[config.mk]
export PLATFORM = asap7
export DESIGN_NAME = hamming_secded_decoder
export DESIGN_NICKNAME = d
export VERILOG_FILES = /design/src/rtl/hamming_secded_decoder.sv
export SDC_FILE = /design/constraint.sdc
export NUM_CORES = 1
export LEC_CHECK = 0
export ABC_AREA = 0
export BUFFER_PORTS_ARGS = -buffer_cell BUFx2_ASAP7_75t_R
export CAP_MARGIN = 20
export CORE_MARGIN = 1
export CORE_UTILIZATION = 55
export CORNER = TC
export CTS_BUF_LIST = BUFx8_ASAP7_75t_R
export DETAILED_ROUTE_END_ITERATION = 12
export GPL_TIMING_DRIVEN = 0
export PLACE_DENSITY = 0.92
export SLEW_MARGIN = 20
export SYNTH_ARGS = -nofsm -noshare
export SYNTH_HDL_FRONTEND = slang
export SYNTH_SLANG_ARGS = --single-unit
[constraint.sdc]
# times in ps, capacitances in fF
create_clock -name clk -period 625 [get_ports clk]
set_input_delay 31.25 -clock clk [delete_from_list [all_inputs] [get_ports clk]]
set_output_delay 31.25 -clock clk [all_outputs]
set_load 2 [all_outputs]
[src/rtl/hamming_secded_decoder.sv]
// Pipelined Hamming SECDED decoder with valid/ready handshake and saturating error counters.
// Define SECDED_CORRECT_EN to build single-bit correction; otherwise the decoder only detects.
module hamming_secded_decoder #(
  parameter int R = 4,
  parameter int CNT_W = 16,
  localparam int CW_W = 2**R,
  localparam int D_W = 2**R - 1 - R
) (
  input  logic             clk,
  input  logic             rst,
  input  logic             in_valid,
  output logic             in_ready,
  input  logic [CW_W-1:0]  in_code,
  output logic             out_valid,
  input  logic             out_ready,
  output logic [D_W-1:0]   out_data,
  output logic             out_single,
  output logic             out_double,
  input  logic             cnt_clr,
  output logic [CNT_W-1:0] cnt_single,
  output logic [CNT_W-1:0] cnt_double
);

  function automatic logic [D_W-1:0] extract(input logic [CW_W-1:0] c);
    logic [D_W-1:0] res;
    int k;
    res = '0;
    k = 0;
    for (int i = 1; i < CW_W; i++) begin
      if ((i & (i - 1)) != 0) begin
        res[k] = c[i];
        k++;
      end
    end
    return res;
  endfunction

  function automatic logic [CNT_W-1:0] sat_inc(input logic [CNT_W-1:0] c);
    return (&c) ? c : c + CNT_W'(1);
  endfunction

  logic [R-1:0]     syn_p0;
  logic             par_p0;
  logic             dbl_p0;
  logic [CW_W-1:0]  fixed_p0;
  logic [D_W-1:0]   data_p0;
  logic             load;

  logic             vld_p1_q, vld_p1_d;
  logic [D_W-1:0]   data_p1_q;
  logic             single_p1_q;
  logic             double_p1_q;
  logic [CNT_W-1:0] cnt_single_q, cnt_single_d;
  logic [CNT_W-1:0] cnt_double_q, cnt_double_d;

  // Stage p0: syndrome, overall parity, classification and extraction
  always_comb begin
    syn_p0 = '0;
    par_p0 = 1'b0;
    for (int i = 0; i < CW_W; i++) begin
      if (in_code[i]) begin
        par_p0 = ~par_p0;
        syn_p0 = syn_p0 ^ i[R-1:0];
      end
    end
  end

  assign dbl_p0 = (syn_p0 != '0) && !par_p0;

  always_comb begin
`ifdef SECDED_CORRECT_EN
    fixed_p0 = in_code;
    if (par_p0 && (syn_p0 != '0))
      fixed_p0 = in_code ^ (CW_W'(1) << syn_p0);
`else
    fixed_p0 = in_code;
`endif
    data_p0 = dbl_p0 ? '0 : extract(fixed_p0);
  end

  assign in_ready = !vld_p1_q || out_ready;
  assign load     = in_valid && in_ready;

  always_comb begin
    vld_p1_d = vld_p1_q;
    if (load)
      vld_p1_d = 1'b1;
    else if (out_ready)
      vld_p1_d = 1'b0;

    cnt_single_d = cnt_single_q;
    cnt_double_d = cnt_double_q;
    // Clear outranks a same-cycle increment
    if (cnt_clr) begin
      cnt_single_d = '0;
      cnt_double_d = '0;
    end else if (load) begin
      if (par_p0) cnt_single_d = sat_inc(cnt_single_q);
      if (dbl_p0) cnt_double_d = sat_inc(cnt_double_q);
    end
  end

  // Stage p1: single-entry output register
  always_ff @(posedge clk) begin
    if (rst) begin
      vld_p1_q     <= 1'b0;
      data_p1_q    <= '0;
      single_p1_q  <= 1'b0;
      double_p1_q  <= 1'b0;
      cnt_single_q <= '0;
      cnt_double_q <= '0;
    end else begin
      vld_p1_q     <= vld_p1_d;
      cnt_single_q <= cnt_single_d;
      cnt_double_q <= cnt_double_d;
      if (load) begin
        data_p1_q   <= data_p0;
        single_p1_q <= par_p0;
        double_p1_q <= dbl_p0;
      end
    end
  end

  assign out_valid  = vld_p1_q;
  assign out_data   = data_p1_q;
  assign out_single = single_p1_q;
  assign out_double = double_p1_q;
  assign cnt_single = cnt_single_q;
  assign cnt_double = cnt_double_q;

endmodule

# --- Yosys cells after proc, flatten, opt, wreduce, memory -nomap -nowiden ---
# Cells that the tools add are included.
totals:
  register_bits: 46
  in_bits: 21
  word_cells: 85
op_classes:
  addsub: 2
  n_mux: 34
  bitwise_logic: 31
  reduce_logical: 12
op_table:
  columns: ["cell", "count"]
  rows:
  - ["$add A16 B1 Y16 const B", 2]
  - ["$mux W4", 8]
  - ["$reduce_and A16 Y1", 2]
  - ["$mux W1", 19]
  - ["$not A1 Y1", 17]
  - ["$mux W3", 4]
  - ["$not A2 Y2", 6]
  - ["$not A3 Y3", 4]
  - ["$mux W11", 1]
  - ["$reduce_and A3 Y1", 2]
  - ["$mux W2", 2]
  - ["$not A4 Y4", 1]
  - ["$reduce_bool A4 Y1", 1]
  - ["$not A1 Y1 const A", 3]
  - ["$logic_and A1 B1 Y1", 2]
  - ["$logic_not A1 Y1", 2]
  - ["$reduce_bool A2 Y1", 1]
  - ["$reduce_or A2 Y1", 1]
  - ["$logic_or A1 B1 Y1", 1]

# --- Logic depth before layout (Yosys ltp) ---
# Gate-level depths: netlist of run 1.
depth:
  ltp_word: 34
  ltp_mapped: 9

# --- Worst setup path before layout of run 1 ---
# OpenSTA, ideal clock, no wires.
synth_timing:
  path_kind: "reg2reg"
  start: "register cnt_double_q[0], in the netlist cnt_double[0]"
  end: "register cnt_double_q[7], in the netlist cnt_double[7]"
  t_arrival_ps: 343.0
  required_ps: 604.8
  setup_slack_ps: 261.8
  path_stages_with_launch: 10
  path_buffers: 1
  path_cell_list: "DFFHQNx1 OR5x1 OR4x1 OR4x1 OR3x1 INVx1 OR4x2 BUFx6f OR3x1 AND3x2"
synth_between:
  elab_chain_len: 3
  word_cells_on_any_way: 4
  classes_between: "1 x add/sub; 1 x bitwise; 2 x reduce/logical"
synth_rtl:
  columns: ["item", "line_no", "text"]
  rows:
  - ["start: declaration", "54", "logic [CNT_W-1:0] cnt_double_q, cnt_double_d;"]
  - ["start signal: assignment", "115", "cnt_double_q <= cnt_double_d;"]
  - ["parallel branches: the longest is 3 deep, another holds $add A16 B1 Y16", null, null]
# Several ways; the timed one is not identified.
# A chain may end at the register's enable or synchronous reset.

# --- Worst setup path in the final report of run 1 ---
# Same ends and word-level chain as after synthesis.

==> impl_metrics.csv, run 1 <==
group,metric,value,unit
outcome,run_status,"complete, no violations",
logic_synthesis,synth.top_cell.area_share,36.8,%
worst_setup_path,cp_max_fo,10,
worst_setup_path,worstPathRequired,663,ps
drt,detailedRoute.firstIterationViolations,48,
logic_synthesis,syn-cell-area,36.5,sq um
logic_synthesis,yosys.cell_types.count,31,
logic_synthesis,yosysSeqAreaShare,36.8,%
die,die_x,10.1,um
timing,setup_viol,0,
worst_setup_path,regToRegSetupSlack,241,ps
die,core.rowCount,29,
timing,relSlewSlack,82.6,%
worst_setup_path,cp-end-kind,"flop",
timing,report.final.slew_viol_count,0,
timing,setup_total_negative_slack,0,ps
placement,numPortBuffers,67,
worst_setup_path,regToRegEndpoint,"cnt_double[7]$_SDFFE_PP0P_",
min_path,capture_endpoint_of_the_worst_hold_path,"out_valid$_SDFFE_PP0P_",
clocking,htree_levels,2,
timing,max_slew.worst_pin.slew,55.6,ps
clocking,cts-root-to-sink-buffers,2,
pwr,p_per_area,5410,mW/mm^2
die,total_i_o_pin_count,68,
drt,drt-total-wl,717,um
timing,hold_viol,0,
timing,skew,2.90,ps
placement,hpwlAfterDp,552,um
logic_synthesis,syn-num-nets,305,
timing,max_freq,2600,MHz
drt,wl_m2,244,um
logic_synthesis,syn_inst,284,
clocking,cts_num_sinks,46,
worst_setup_path,r2r.worst_path.cells,9,
placement,place_area,43.0,sq um
drt,first_pass_iters,4,
clocking,cts_post_setup_buffers_inserted,0,
finish,finish.instance_area,44.2,sq um
drt,routed_wire_length_per_instance,1.72,um
timing,rsz0062_at_grt,"false",
min_path,holdPathStages,2,
worst_setup_path,critical_path_arrival,422,ps
finish,number_of_antenna_cells_inserted,0,
clocking,insertion_delay,48,ps
global_routing,grt_overflow_total,0,
drt,topRoutingLayerUsed,"M5",
run,max_cap_violations,0,
drt,route.detailed.vias_per_inst,6.54,
clocking,tritoncts.num_buffers,5,
clocking,hold_buffers,0,
min_path,holdCritStartpoint,"rst",
finish,mostFrequentLayoutCell,"BUFx2_ASAP7_75t_R",
finish,syn_to_final_growth,21.2,%
logic_synthesis,yosys_warnings,1,
placement,gp_congestion,0.545,
drt,m4RoutedLength,75,um
finish,utilization,69.7,%
clocking,tritoncts_clock_tree,"built",
worst_setup_path,critical_path.startpoint_type,"flop",
pwr,worst_ir_drop_vdd,2.21,mV
finish,highest_count_cells_in_the_layout_ignoring_fill_and_taps,"BUFx2_ASAP7_75t_R (75), INVx1_ASAP7_75t_R (50), DFFHQNx1_ASAP7_75t_R (46)",
die,dieHeight,10.1,um
die,core-area,63.4,sq um
finish,ratio_of_cells_with_drive_above_1_in_the_final_layout,42.9,%
min_path,holdCritPathClass,"in -> reg",
drt,vias,2727,
finish,fin_nets,379,
worst_setup_path,reg2reg_from,"cnt_double[0]$_SDFFE_PP0P_",
drt,route.antenna.remaining_nets,0,
pwr,leakage,40.4,nW
global_routing,grt_util_all_layers,8.91,%
global_routing,maximum_number_of_pins_on_one_net_before_global_route_repair,14,
logic_synthesis,postSynthRegisterBits,46,
logic_synthesis,avg_synthesized_cell_area,0.128,sq um
drt,routed-wl-m3,349,um
die,die-area,103,sq um
logic_synthesis,synth_largest_area_cell,"DFFHQNx1_ASAP7_75t_R",
timing,finalCriticalPeriod,384,ps
global_routing,global_route_wire_length_before_repair,1170,um
logic_synthesis,netlist_top_cells_area,"DFFHQNx1_ASAP7_75t_R (37%), XNOR2x2_ASAP7_75t_R (11%), INVx1_ASAP7_75t_R (5.9%), AND2x2_ASAP7_75t_R (4.8%), AO22x1_ASAP7_75t_R (4.3%)",
global_routing,number_of_global_route_vias_before_repair,2659,
clocking,clock-root-buffer,"BUFx8_ASAP7_75t_R",
clocking,post_cts_resize_count,0,
die,initial_utilization,57.5,%
timing,min_period_over_period,61.4,%
drt,detail_route.drc_violations,0,
clocking,clk_pin_slew_worst_setup_hold_paths,17,ps
worst_setup_path,timing_worst_setup_path_type,"reg -> reg",
[power by group]
group	internal (W)	leakage (nW)	total (W)	switching [W]
registers	0.0000956	10.1	0.0000977	0.00000212
clock network	0.0000333	1.51	0.0000611	0.0000277
logic	0.0000379	28.8	0.0000804	0.0000424
total	0.000167	40.4	0.000239	0.0000723
[sequential cells by signal (all words and copies together), names as in the netlist]
name,flops
out_double,1
cnt_single,16
out_valid,1
out_single,1
cnt_double,16
out_data,11
[worst max path at each step]
stage                                           from                    endpoint  depth (start not counted)
after global routing      cnt_double[0]$_SDFFE_PP0P_  cnt_double[7]$_SDFFE_PP0P_                          9
after detailed placement  cnt_single[0]$_SDFFE_PP0P_  cnt_single[4]$_SDFFE_PP0P_                          8
after CTS                 cnt_double[0]$_SDFFE_PP0P_  cnt_double[7]$_SDFFE_PP0P_                          9
after global placement    cnt_single[0]$_SDFFE_PP0P_  cnt_single[4]$_SDFFE_PP0P_                          8
after floorplan           cnt_double[0]$_SDFFE_PP0P_  cnt_double[7]$_SDFFE_PP0P_                          9
final                     cnt_double[0]$_SDFFE_PP0P_  cnt_double[7]$_SDFFE_PP0P_                          9
[area by class of cell]
cell class | instances | area (sq um)
Inverter | 49 | 2.14
Clock inverter | 2 | 0.102
Fill cell | 334 | 19.2
Sequential cell | 46 | 13.4
Tap cell | 58 | 1.69
Timing Repair Buffer | 67 | 4.88
Buffer | 10 | 0.875
Clock buffer | 6 | 1.05
Multi-Input combinational cell | 179 | 20.0
[cell families (layout without fill, tap and decap cells)]
logic type,Yosys count,after routing,synth area share [%]
and+or+nand+nor,97,97,25.1
AOI/OAI and AO/OA,52,52,16.5
buffers and inverters,59,134,8.28
DFF,46,46,36.8
xor gates and xnor gates,30,30,13.3
[Yosys cell counts]
cell type and number:
AOI211x1_ASAP7_75t_R 2, OR4x1_ASAP7_75t_R 13, AND2x2_ASAP7_75t_R 20, NAND3x1_ASAP7_75t_R 2
BUFx2_ASAP7_75t_R 8, AO22x1_ASAP7_75t_R 12, OAI21x1_ASAP7_75t_R 9, NOR3x1_ASAP7_75t_R 1
NAND2x1_ASAP7_75t_R 10, AND3x1_ASAP7_75t_R 14, XNOR2x1_ASAP7_75t_R 2, XOR2x1_ASAP7_75t_R 1
XOR2x2_ASAP7_75t_R 3, OR5x1_ASAP7_75t_R 4, BUFx6f_ASAP7_75t_R 2, AND4x2_ASAP7_75t_R 1
OA211x2_ASAP7_75t_R 8, OR4x2_ASAP7_75t_R 1, AOI22x1_ASAP7_75t_R 1, OR3x1_ASAP7_75t_R 16
AND3x2_ASAP7_75t_R 1, AND5x1_ASAP7_75t_R 2, INVx1_ASAP7_75t_R 49, OR2x2_ASAP7_75t_R 6
OA21x2_ASAP7_75t_R 6, XNOR2x2_ASAP7_75t_R 24, NOR2x1_ASAP7_75t_R 5, AO21x1_ASAP7_75t_R 10
AOI21x1_ASAP7_75t_R 4, AND4x1_ASAP7_75t_R 1, DFFHQNx1_ASAP7_75t_R 46
[through the flow]
stage | hold slack [ps] | cells | power (W) | worst slack [ps]
final | 1.10 | 417 | 0.000239 | 241
after global routing | 1.50 | 417 | 0.000245 | 231
after CTS | 1.20 | 417 | 0.000239 | 244
after detailed placement | 53.8 | 409 | 0.000180 | 243
after global placement | 53.2 | 409 | 0.000179 | 246
after floorplan | 26.0 | 284 | 0.000165 | 262
[routing by layer]
layer / global-route usage (%) / vias up
M2: 18.4 / 1396
M6: 0 / 0
M7: 0 / -
M4: 2.88 / 52
M3: 18.1 / 186
M1: - / 1093
M5: 4.02 / 0
[critical path, cell delays in order (launching register included)]
cell and delay, ps:
DFFHQNx1_ASAP7_75t_R 64, OR5x1_ASAP7_75t_R 62, OR4x1_ASAP7_75t_R 55, OR4x1_ASAP7_75t_R 52, OR3x1_ASAP7_75t_R 36, INVx1_ASAP7_75t_R 10
OR4x2_ASAP7_75t_R 21, BUFx6f_ASAP7_75t_R 21, OR3x1_ASAP7_75t_R 21, AND3x2_ASAP7_75t_R 29
(Power assumes the default switching activity.)
==> run 2: changes to the inputs <==
--- a/config.mk
+++ b/config.mk
@@ -9,12 +9,12 @@
 export BUFFER_PORTS_ARGS = -buffer_cell BUFx2_ASAP7_75t_R
 export CAP_MARGIN = 20
 export CORE_MARGIN = 1
-export CORE_UTILIZATION = 55
+export CORE_UTILIZATION = 51
 export CORNER = TC
 export CTS_BUF_LIST = BUFx8_ASAP7_75t_R
 export DETAILED_ROUTE_END_ITERATION = 12
 export GPL_TIMING_DRIVEN = 0
-export PLACE_DENSITY = 0.92
+export PLACE_DENSITY = 0.9
 export SLEW_MARGIN = 20
 export SYNTH_ARGS = -nofsm -noshare
 export SYNTH_HDL_FRONTEND = slang
==> constraint.sdc (replaced) <==
# times in ps, capacitances in fF
create_clock -name clk -period 315 [get_ports clk]
set_input_delay 15.75 -clock clk [delete_from_list [all_inputs] [get_ports clk]]
set_output_delay 15.75 -clock clk [all_outputs]
set_load 2 [all_outputs]
==> run 2 against run 1 <==
Against the previous run:
- the flow now finishes with violations (hold timing, setup timing)
- die area rose by 6.3%
- cell area rose by 6.1%
- total power is 100% higher
- combinational power rose by 120%
- largest power group unchanged
- highest routed layer unchanged
==> impl_metrics.csv, run 2 (synthesis results as in run 1) <==
group,metric,value,unit
outcome,run_status,"finished, violations left",
outcome,violations,"hold timing, setup timing",
global_routing,grt_util_m2,17.1,%
timing,report.final.slew_viol_count,0,
timing,fin_worst_hold_slack,-0.0243,ps
clocking,cts-root-to-sink-buffers,2,
timing,max_slew.worst_pin.slew,63.7,ps
global_routing,global_route_wire_length_before_repair,1180,um
drt,vias,2845,
finish,number_of_antenna_cells_inserted,0,
clocking,tritoncts.num_buffers,5,
drt,first_pass_iters,4,
timing,setup_ws,-34.2,ps
clocking,htree_levels,2,
die,initial_utilization,51.7,%
run,max_cap_violations,0,
die,total_i_o_pin_count,68,
clocking,insertion_delay,50,ps
global_routing,globalRoute.busiestLayer,"M2",
worst_setup_path,critical_path_arrival,389,ps
timing,relSlewSlack,80.1,%
pwr,leakage,45.7,nW
finish,final.fill_count,373,
worst_setup_path,cp-end-kind,"flop",
die,core-area,70.5,sq um
clocking,clock-root-buffer,"BUFx8_ASAP7_75t_R",
finish,ff_latch_area,13.4,sq um
finish,ratio_of_cells_with_drive_above_1_in_the_final_layout,48.1,%
finish,syn_to_final_growth,28.6,%
drt,routed_wire_length_per_instance,1.64,um
drt,detailedRoute.firstIterationViolations,66,
timing,min_period_over_period,111,%
finish,mostFrequentLayoutCell,"BUFx2_ASAP7_75t_R",
timing,rsz0062_at_grt,"true",
timing,setup_viol,23,
clocking,tritoncts_clock_tree,"built",
drt,detail_route.drc_violations,0,
global_routing,grt_overflow_total,0,
drt,route.detailed.vias_per_inst,6.36,
finish,highest_count_cells_in_the_layout_ignoring_fill_and_taps,"BUFx2_ASAP7_75t_R (78), INVx1_ASAP7_75t_R (49), DFFHQNx1_ASAP7_75t_R (46)",
timing,finalCriticalPeriod,349,ps
die,die-area,109,sq um
timing,hold_viol,1,
worst_setup_path,regToRegSetupSlack,-34,ps
global_routing,grt_util_all_layers,8.07,%
global_routing,grtUsagem3,16.2,%
placement,numPortBuffers,67,
timing,skew,4.01,ps
clocking,clk_pin_slew_worst_setup_hold_paths,19,ps
global_routing,grtUsagem4,3.53,%
finish,multiInputGateArea,20.3,sq um
worst_setup_path,worstPathRequired,355,ps
finish,finish.instance_area,46.9,sq um
die,dieHeight,10.5,um
placement,place_worst_setup_slack,-61.6,ps
worst_setup_path,cp_max_fo,5,
placement,hpwlAfterDp,551,um
pwr,worst_ir_drop_vdd,4.58,mV
global_routing,maximum_number_of_pins_on_one_net_before_global_route_repair,16,
drt,route.antenna.remaining_nets,0,
drt,drt-total-wl,734,um
die,die_x,10.5,um
worst_setup_path,critical_path.startpoint_type,"flop",
clocking,cts_num_sinks,46,
global_routing,number_of_global_route_vias_before_repair,2749,
pwr,p_per_area,10400,mW/mm^2
finish,fin_nets,405,
die,core.rowCount,31,
min_path,holdCritPathClass,"in -> reg",
placement,place_area,43.3,sq um
timing,max_freq,2860,MHz
placement,gp_congestion,0.535,
worst_setup_path,timing_worst_setup_path_type,"reg -> reg",
run 2: changes by cell type in the layout (fill, tap and decap cells not counted), moves of 2 or more:
cell                 previous run  this run
BUFx3_ASAP7_75t_R               0        21
BUFx2_ASAP7_75t_R              75        78
NAND2x2_ASAP7_75t_R             0         2
BUFx6f_ASAP7_75t_R              2         4
NAND2x1_ASAP7_75t_R            10         8
run 2: area by class of cell:
cell class	count	share of cell area, %
buffer	10	1.87
clock buffer	5	1.87
clock inverter	3	0.529
inverter	49	4.57
multi-input combinational	179	43.3
sequential	46	28.6
tap	62	3.86
timing repair buffer	93	15.4
run 2: final timing paths:
path                                    start                          end  cells past startpoint
setup / recovery   cnt_double[0]$_SDFFE_PP0P_   cnt_double[7]$_SDFFE_PP0P_                      9
hold / removal                        cnt_clr  cnt_single[15]$_SDFFE_PP0P_                      3
setup reg to reg   cnt_double[0]$_SDFFE_PP0P_   cnt_double[7]$_SDFFE_PP0P_                      9
hold reg to reg   cnt_double[15]$_SDFFE_PP0P_  cnt_double[15]$_SDFFE_PP0P_                      1
run 2: worst max-delay path, stage by stage, from the launching register on:
cell and delay (ps):
DFFHQNx1_ASAP7_75t_R 56, OR5x1_ASAP7_75t_R 61, OR4x1_ASAP7_75t_R 47, OR4x1_ASAP7_75t_R 41
OR3x1_ASAP7_75t_R 34, INVx1_ASAP7_75t_R 11, OR4x2_ASAP7_75t_R 21, BUFx6f_ASAP7_75t_R 20
OR3x1_ASAP7_75t_R 19, AND3x2_ASAP7_75t_R 28
run 2: repair_timing:
item	CTS	global route
pin swaps	21	26
cloned	2	0
hold endpoints to repair	2	0
hold buffers	2	0
resized for setup	2	2
setup buffers	15	7
endpoints found under the setup margin	29	27
run 2: where the power goes:
group,switching (W),leakage (nW),internal [W]
sequential,0.00000327,10.1,0.000189
clock,0.0000629,1.48,0.0000587
combinational,0.0000881,34.1,0.0000852
total,0.000154,45.7,0.000333
run 2: per-stage QoR:
stage / hold slack, ps / setup TNS [ps] / power (W) / util (%) / cells
2_1_floorplan: 10.5 / -652 / 0.000328 / - / 284
3_3_place_gp: 37.9 / -1142 / 0.000355 / 61.5 / 413
3_5_place_dp: 37.7 / -1234 / 0.000357 / 61.5 / 413
4_1_cts: 0.216 / -430 / 0.000485 / 65.4 / 440
5_1_grt: 0.572 / -620 / 0.000499 / 66.5 / 447
6_report: -0.0243 / -423 / 0.000487 / 66.5 / 447
run 2: routing by layer:
layer  vias up  wire length (um)
M1        1145                 -
M2        1484               269
M6           0                 0
M7           -                 0
M5           0                30
M3         179               355
M4          37                78
==> run 3: changes to the inputs <==
--- a/config.mk
+++ b/config.mk
@@ -9,12 +9,12 @@
 export BUFFER_PORTS_ARGS = -buffer_cell BUFx2_ASAP7_75t_R
 export CAP_MARGIN = 20
 export CORE_MARGIN = 1
-export CORE_UTILIZATION = 51
+export CORE_UTILIZATION = 55
 export CORNER = TC
 export CTS_BUF_LIST = BUFx8_ASAP7_75t_R
 export DETAILED_ROUTE_END_ITERATION = 12
 export GPL_TIMING_DRIVEN = 0
-export PLACE_DENSITY = 0.9
+export PLACE_DENSITY = 0.92
 export SLEW_MARGIN = 20
 export SYNTH_ARGS = -nofsm -noshare
 export SYNTH_HDL_FRONTEND = slang
==> constraint.sdc (replaced) <==
# times in ps, capacitances in fF
create_clock -name clk -period 400 [get_ports clk]
set_input_delay 20 -clock clk [delete_from_list [all_inputs] [get_ports clk]]
set_output_delay 20 -clock clk [all_outputs]
set_load 2 [all_outputs]
==> run 3 against run 2 <==
Against the previous run:
- the run now ends clean
- sequential power down 20%
- worst hold slack gained 5.4 ps
- first-iteration DRC count shrank 20%
- largest power group unchanged
==> impl_metrics.csv, run 3 (synthesis results as in run 1) <==
group,metric,value,unit
outcome,run_status,"complete, no violations",
clocking,htree_levels,2,
min_path,holdCritPathClass,"in -> reg",
drt,first_pass_iters,4,
die,die-area,103,sq um
clocking,cts_post_setup_buffers_inserted,0,
global_routing,global_route_wire_length_before_repair,1180,um
finish,mostFrequentLayoutCell,"BUFx2_ASAP7_75t_R",
pwr,finalPower,0.000374,W
clocking,post_cts_resize_count,0,
clocking,insertion_delay,49,ps
pwr,p_per_area,8440,mW/mm^2
drt,detailedRoute.firstIterationViolations,53,
placement,gp_congestion,0.545,
worst_setup_path,cp_max_fo,10,
worst_setup_path,critical_path.startpoint_type,"flop",
drt,route.antenna.remaining_nets,0,
timing,setup_viol,0,
drt,detail_route.drc_violations,0,
clocking,clock-root-buffer,"BUFx8_ASAP7_75t_R",
die,die_x,10.1,um
drt,route.detailed.vias_per_inst,6.49,
clocking,tritoncts.num_buffers,5,
min_path,capture_endpoint_of_the_worst_hold_path,"cnt_double[15]$_SDFFE_PP0P_",
min_path,holdPathStages,3,
die,core-area,63.4,sq um
timing,setup_ws,16.2,ps
clocking,tritoncts_clock_tree,"built",
finish,fin_nets,381,
global_routing,grt_overflow_total,0,
drt,vias,2720,
timing,finalCriticalPeriod,384,ps
clocking,cts-root-to-sink-buffers,2,
finish,highest_count_cells_in_the_layout_ignoring_fill_and_taps,"BUFx2_ASAP7_75t_R (77), INVx1_ASAP7_75t_R (50), DFFHQNx1_ASAP7_75t_R (46)",
timing,min_period_over_period,96.0,%
global_routing,maximum_number_of_pins_on_one_net_before_global_route_repair,14,
die,dieHeight,10.1,um
die,core.rowCount,29,
drt,routed_wire_length_per_instance,1.71,um
drt,drt-total-wl,717,um
clocking,cts_num_sinks,46,
placement,place_worst_setup_slack,18.4,ps
die,total_i_o_pin_count,68,
timing,hold_viol,0,
worst_setup_path,regToRegEndpoint,"cnt_double[7]$_SDFFE_PP0P_",
finish,ratio_of_cells_with_drive_above_1_in_the_final_layout,43.2,%
worst_setup_path,reg2reg_from,"cnt_double[0]$_SDFFE_PP0P_",
worst_setup_path,worstPathRequired,438,ps
global_routing,number_of_global_route_vias_before_repair,2664,
timing,rsz0062_at_grt,"false",
clocking,hold_buffers,2,
global_routing,grt_util_all_layers,8.92,%
worst_setup_path,cp-end-kind,"flop",
run,max_cap_violations,0,
finish,final.fill_count,332,
worst_setup_path,r2r.worst_path.cells,9,
timing,relSlewSlack,82.4,%
pwr,leakage,40.6,nW
worst_setup_path,timing_worst_setup_path_type,"reg -> reg",
finish,number_of_antenna_cells_inserted,0,
placement,hpwlAfterDp,552,um
finish,multiInputGateArea,20.0,sq um
timing,skew,2.70,ps
timing,report.final.slew_viol_count,0,
timing,max_freq,2610,MHz
worst_setup_path,regToRegSetupSlack,16,ps
min_path,holdCritStartpoint,"cnt_clr",
timing,setup_total_negative_slack,0,ps
timing,max_slew.worst_pin.slew,56.3,ps
clocking,clk_pin_slew_worst_setup_hold_paths,17,ps
finish,ff_latch_area,13.4,sq um
finish,syn_to_final_growth,21.6,%
placement,numPlacedInstances,409,
timing,fin_worst_hold_slack,5.39,ps
placement,numPortBuffers,67,
pwr,worst_ir_drop_vdd,3.44,mV
die,initial_utilization,57.5,%
worst_setup_path,critical_path_arrival,422,ps
finish,final-instance-count-excl-fill,419,
run 3: changes by cell type in the layout (fill, tap and decap cells not counted), moves of 2 or more:
| cell | delta |
|---|---|
| BUFx6f_ASAP7_75t_R | -2 |
| BUFx3_ASAP7_75t_R | -21 |
| NAND2x1_ASAP7_75t_R | +2 |
| NAND2x2_ASAP7_75t_R | -2 |
run 3: critical path: stages, from the launching register on:
cell                  delay [ps]
DFFHQNx1_ASAP7_75t_R          65
OR5x1_ASAP7_75t_R             62
OR4x1_ASAP7_75t_R             55
OR4x1_ASAP7_75t_R             52
OR3x1_ASAP7_75t_R             36
INVx1_ASAP7_75t_R             10
OR4x2_ASAP7_75t_R             20
BUFx6f_ASAP7_75t_R            21
OR3x1_ASAP7_75t_R             21
AND3x2_ASAP7_75t_R            29
run 3: layer usage:
metal / up-vias / routed length [um] / track usage (%)
M7: - / 0 / 0
M6: 0 / 0 / 0
M5: 0 / 48 / 4.02
M4: 50 / 72 / 2.88
M3: 176 / 350 / 18.1
M2: 1397 / 245 / 18.4
M1: 1097 / - / -
run 3: how the worst max path moves through the flow:
stage,start,endpoint,slack (ps),cells past startpoint
floorplan,cnt_double[0]$_SDFFE_PP0P_,cnt_double[7]$_SDFFE_PP0P_,37,9
global placement,cnt_single[0]$_SDFFE_PP0P_,cnt_single[4]$_SDFFE_PP0P_,21,8
detailed placement,cnt_single[0]$_SDFFE_PP0P_,cnt_single[4]$_SDFFE_PP0P_,18,8
CTS,cnt_double[0]$_SDFFE_PP0P_,cnt_double[7]$_SDFFE_PP0P_,19,9
global route,cnt_double[0]$_SDFFE_PP0P_,cnt_double[7]$_SDFFE_PP0P_,6,9
finish,cnt_double[0]$_SDFFE_PP0P_,cnt_double[7]$_SDFFE_PP0P_,16,9
run 3: area by class of cell:
| type | count | share of cell area, % |
|---|---|---|
| timing repair buffer | 69 | 11.3 |
| tap | 58 | 3.82 |
| clock inverter | 2 | 0.230 |
| sequential | 46 | 30.3 |
| multi-input combinational | 179 | 45.2 |
| clock buffer | 6 | 2.37 |
| inverter | 49 | 4.84 |
| buffer | 10 | 1.97 |
run 3: report_power, final:
group,switching [W],internal [W]
Clock,0.0000431,0.0000521
Combinational,0.0000664,0.0000595
Sequential,0.00000331,0.000149
Total,0.000113,0.000261
run 3: metrics by stage:
step           cell area, sq um  util [%]
6_report                   44.3      69.9
5_1_grt                    44.3      69.9
2_1_floorplan              36.5         -
3_3_place_gp               43.0      67.8
4_1_cts                    44.3      69.9
3_5_place_dp               43.0      67.8
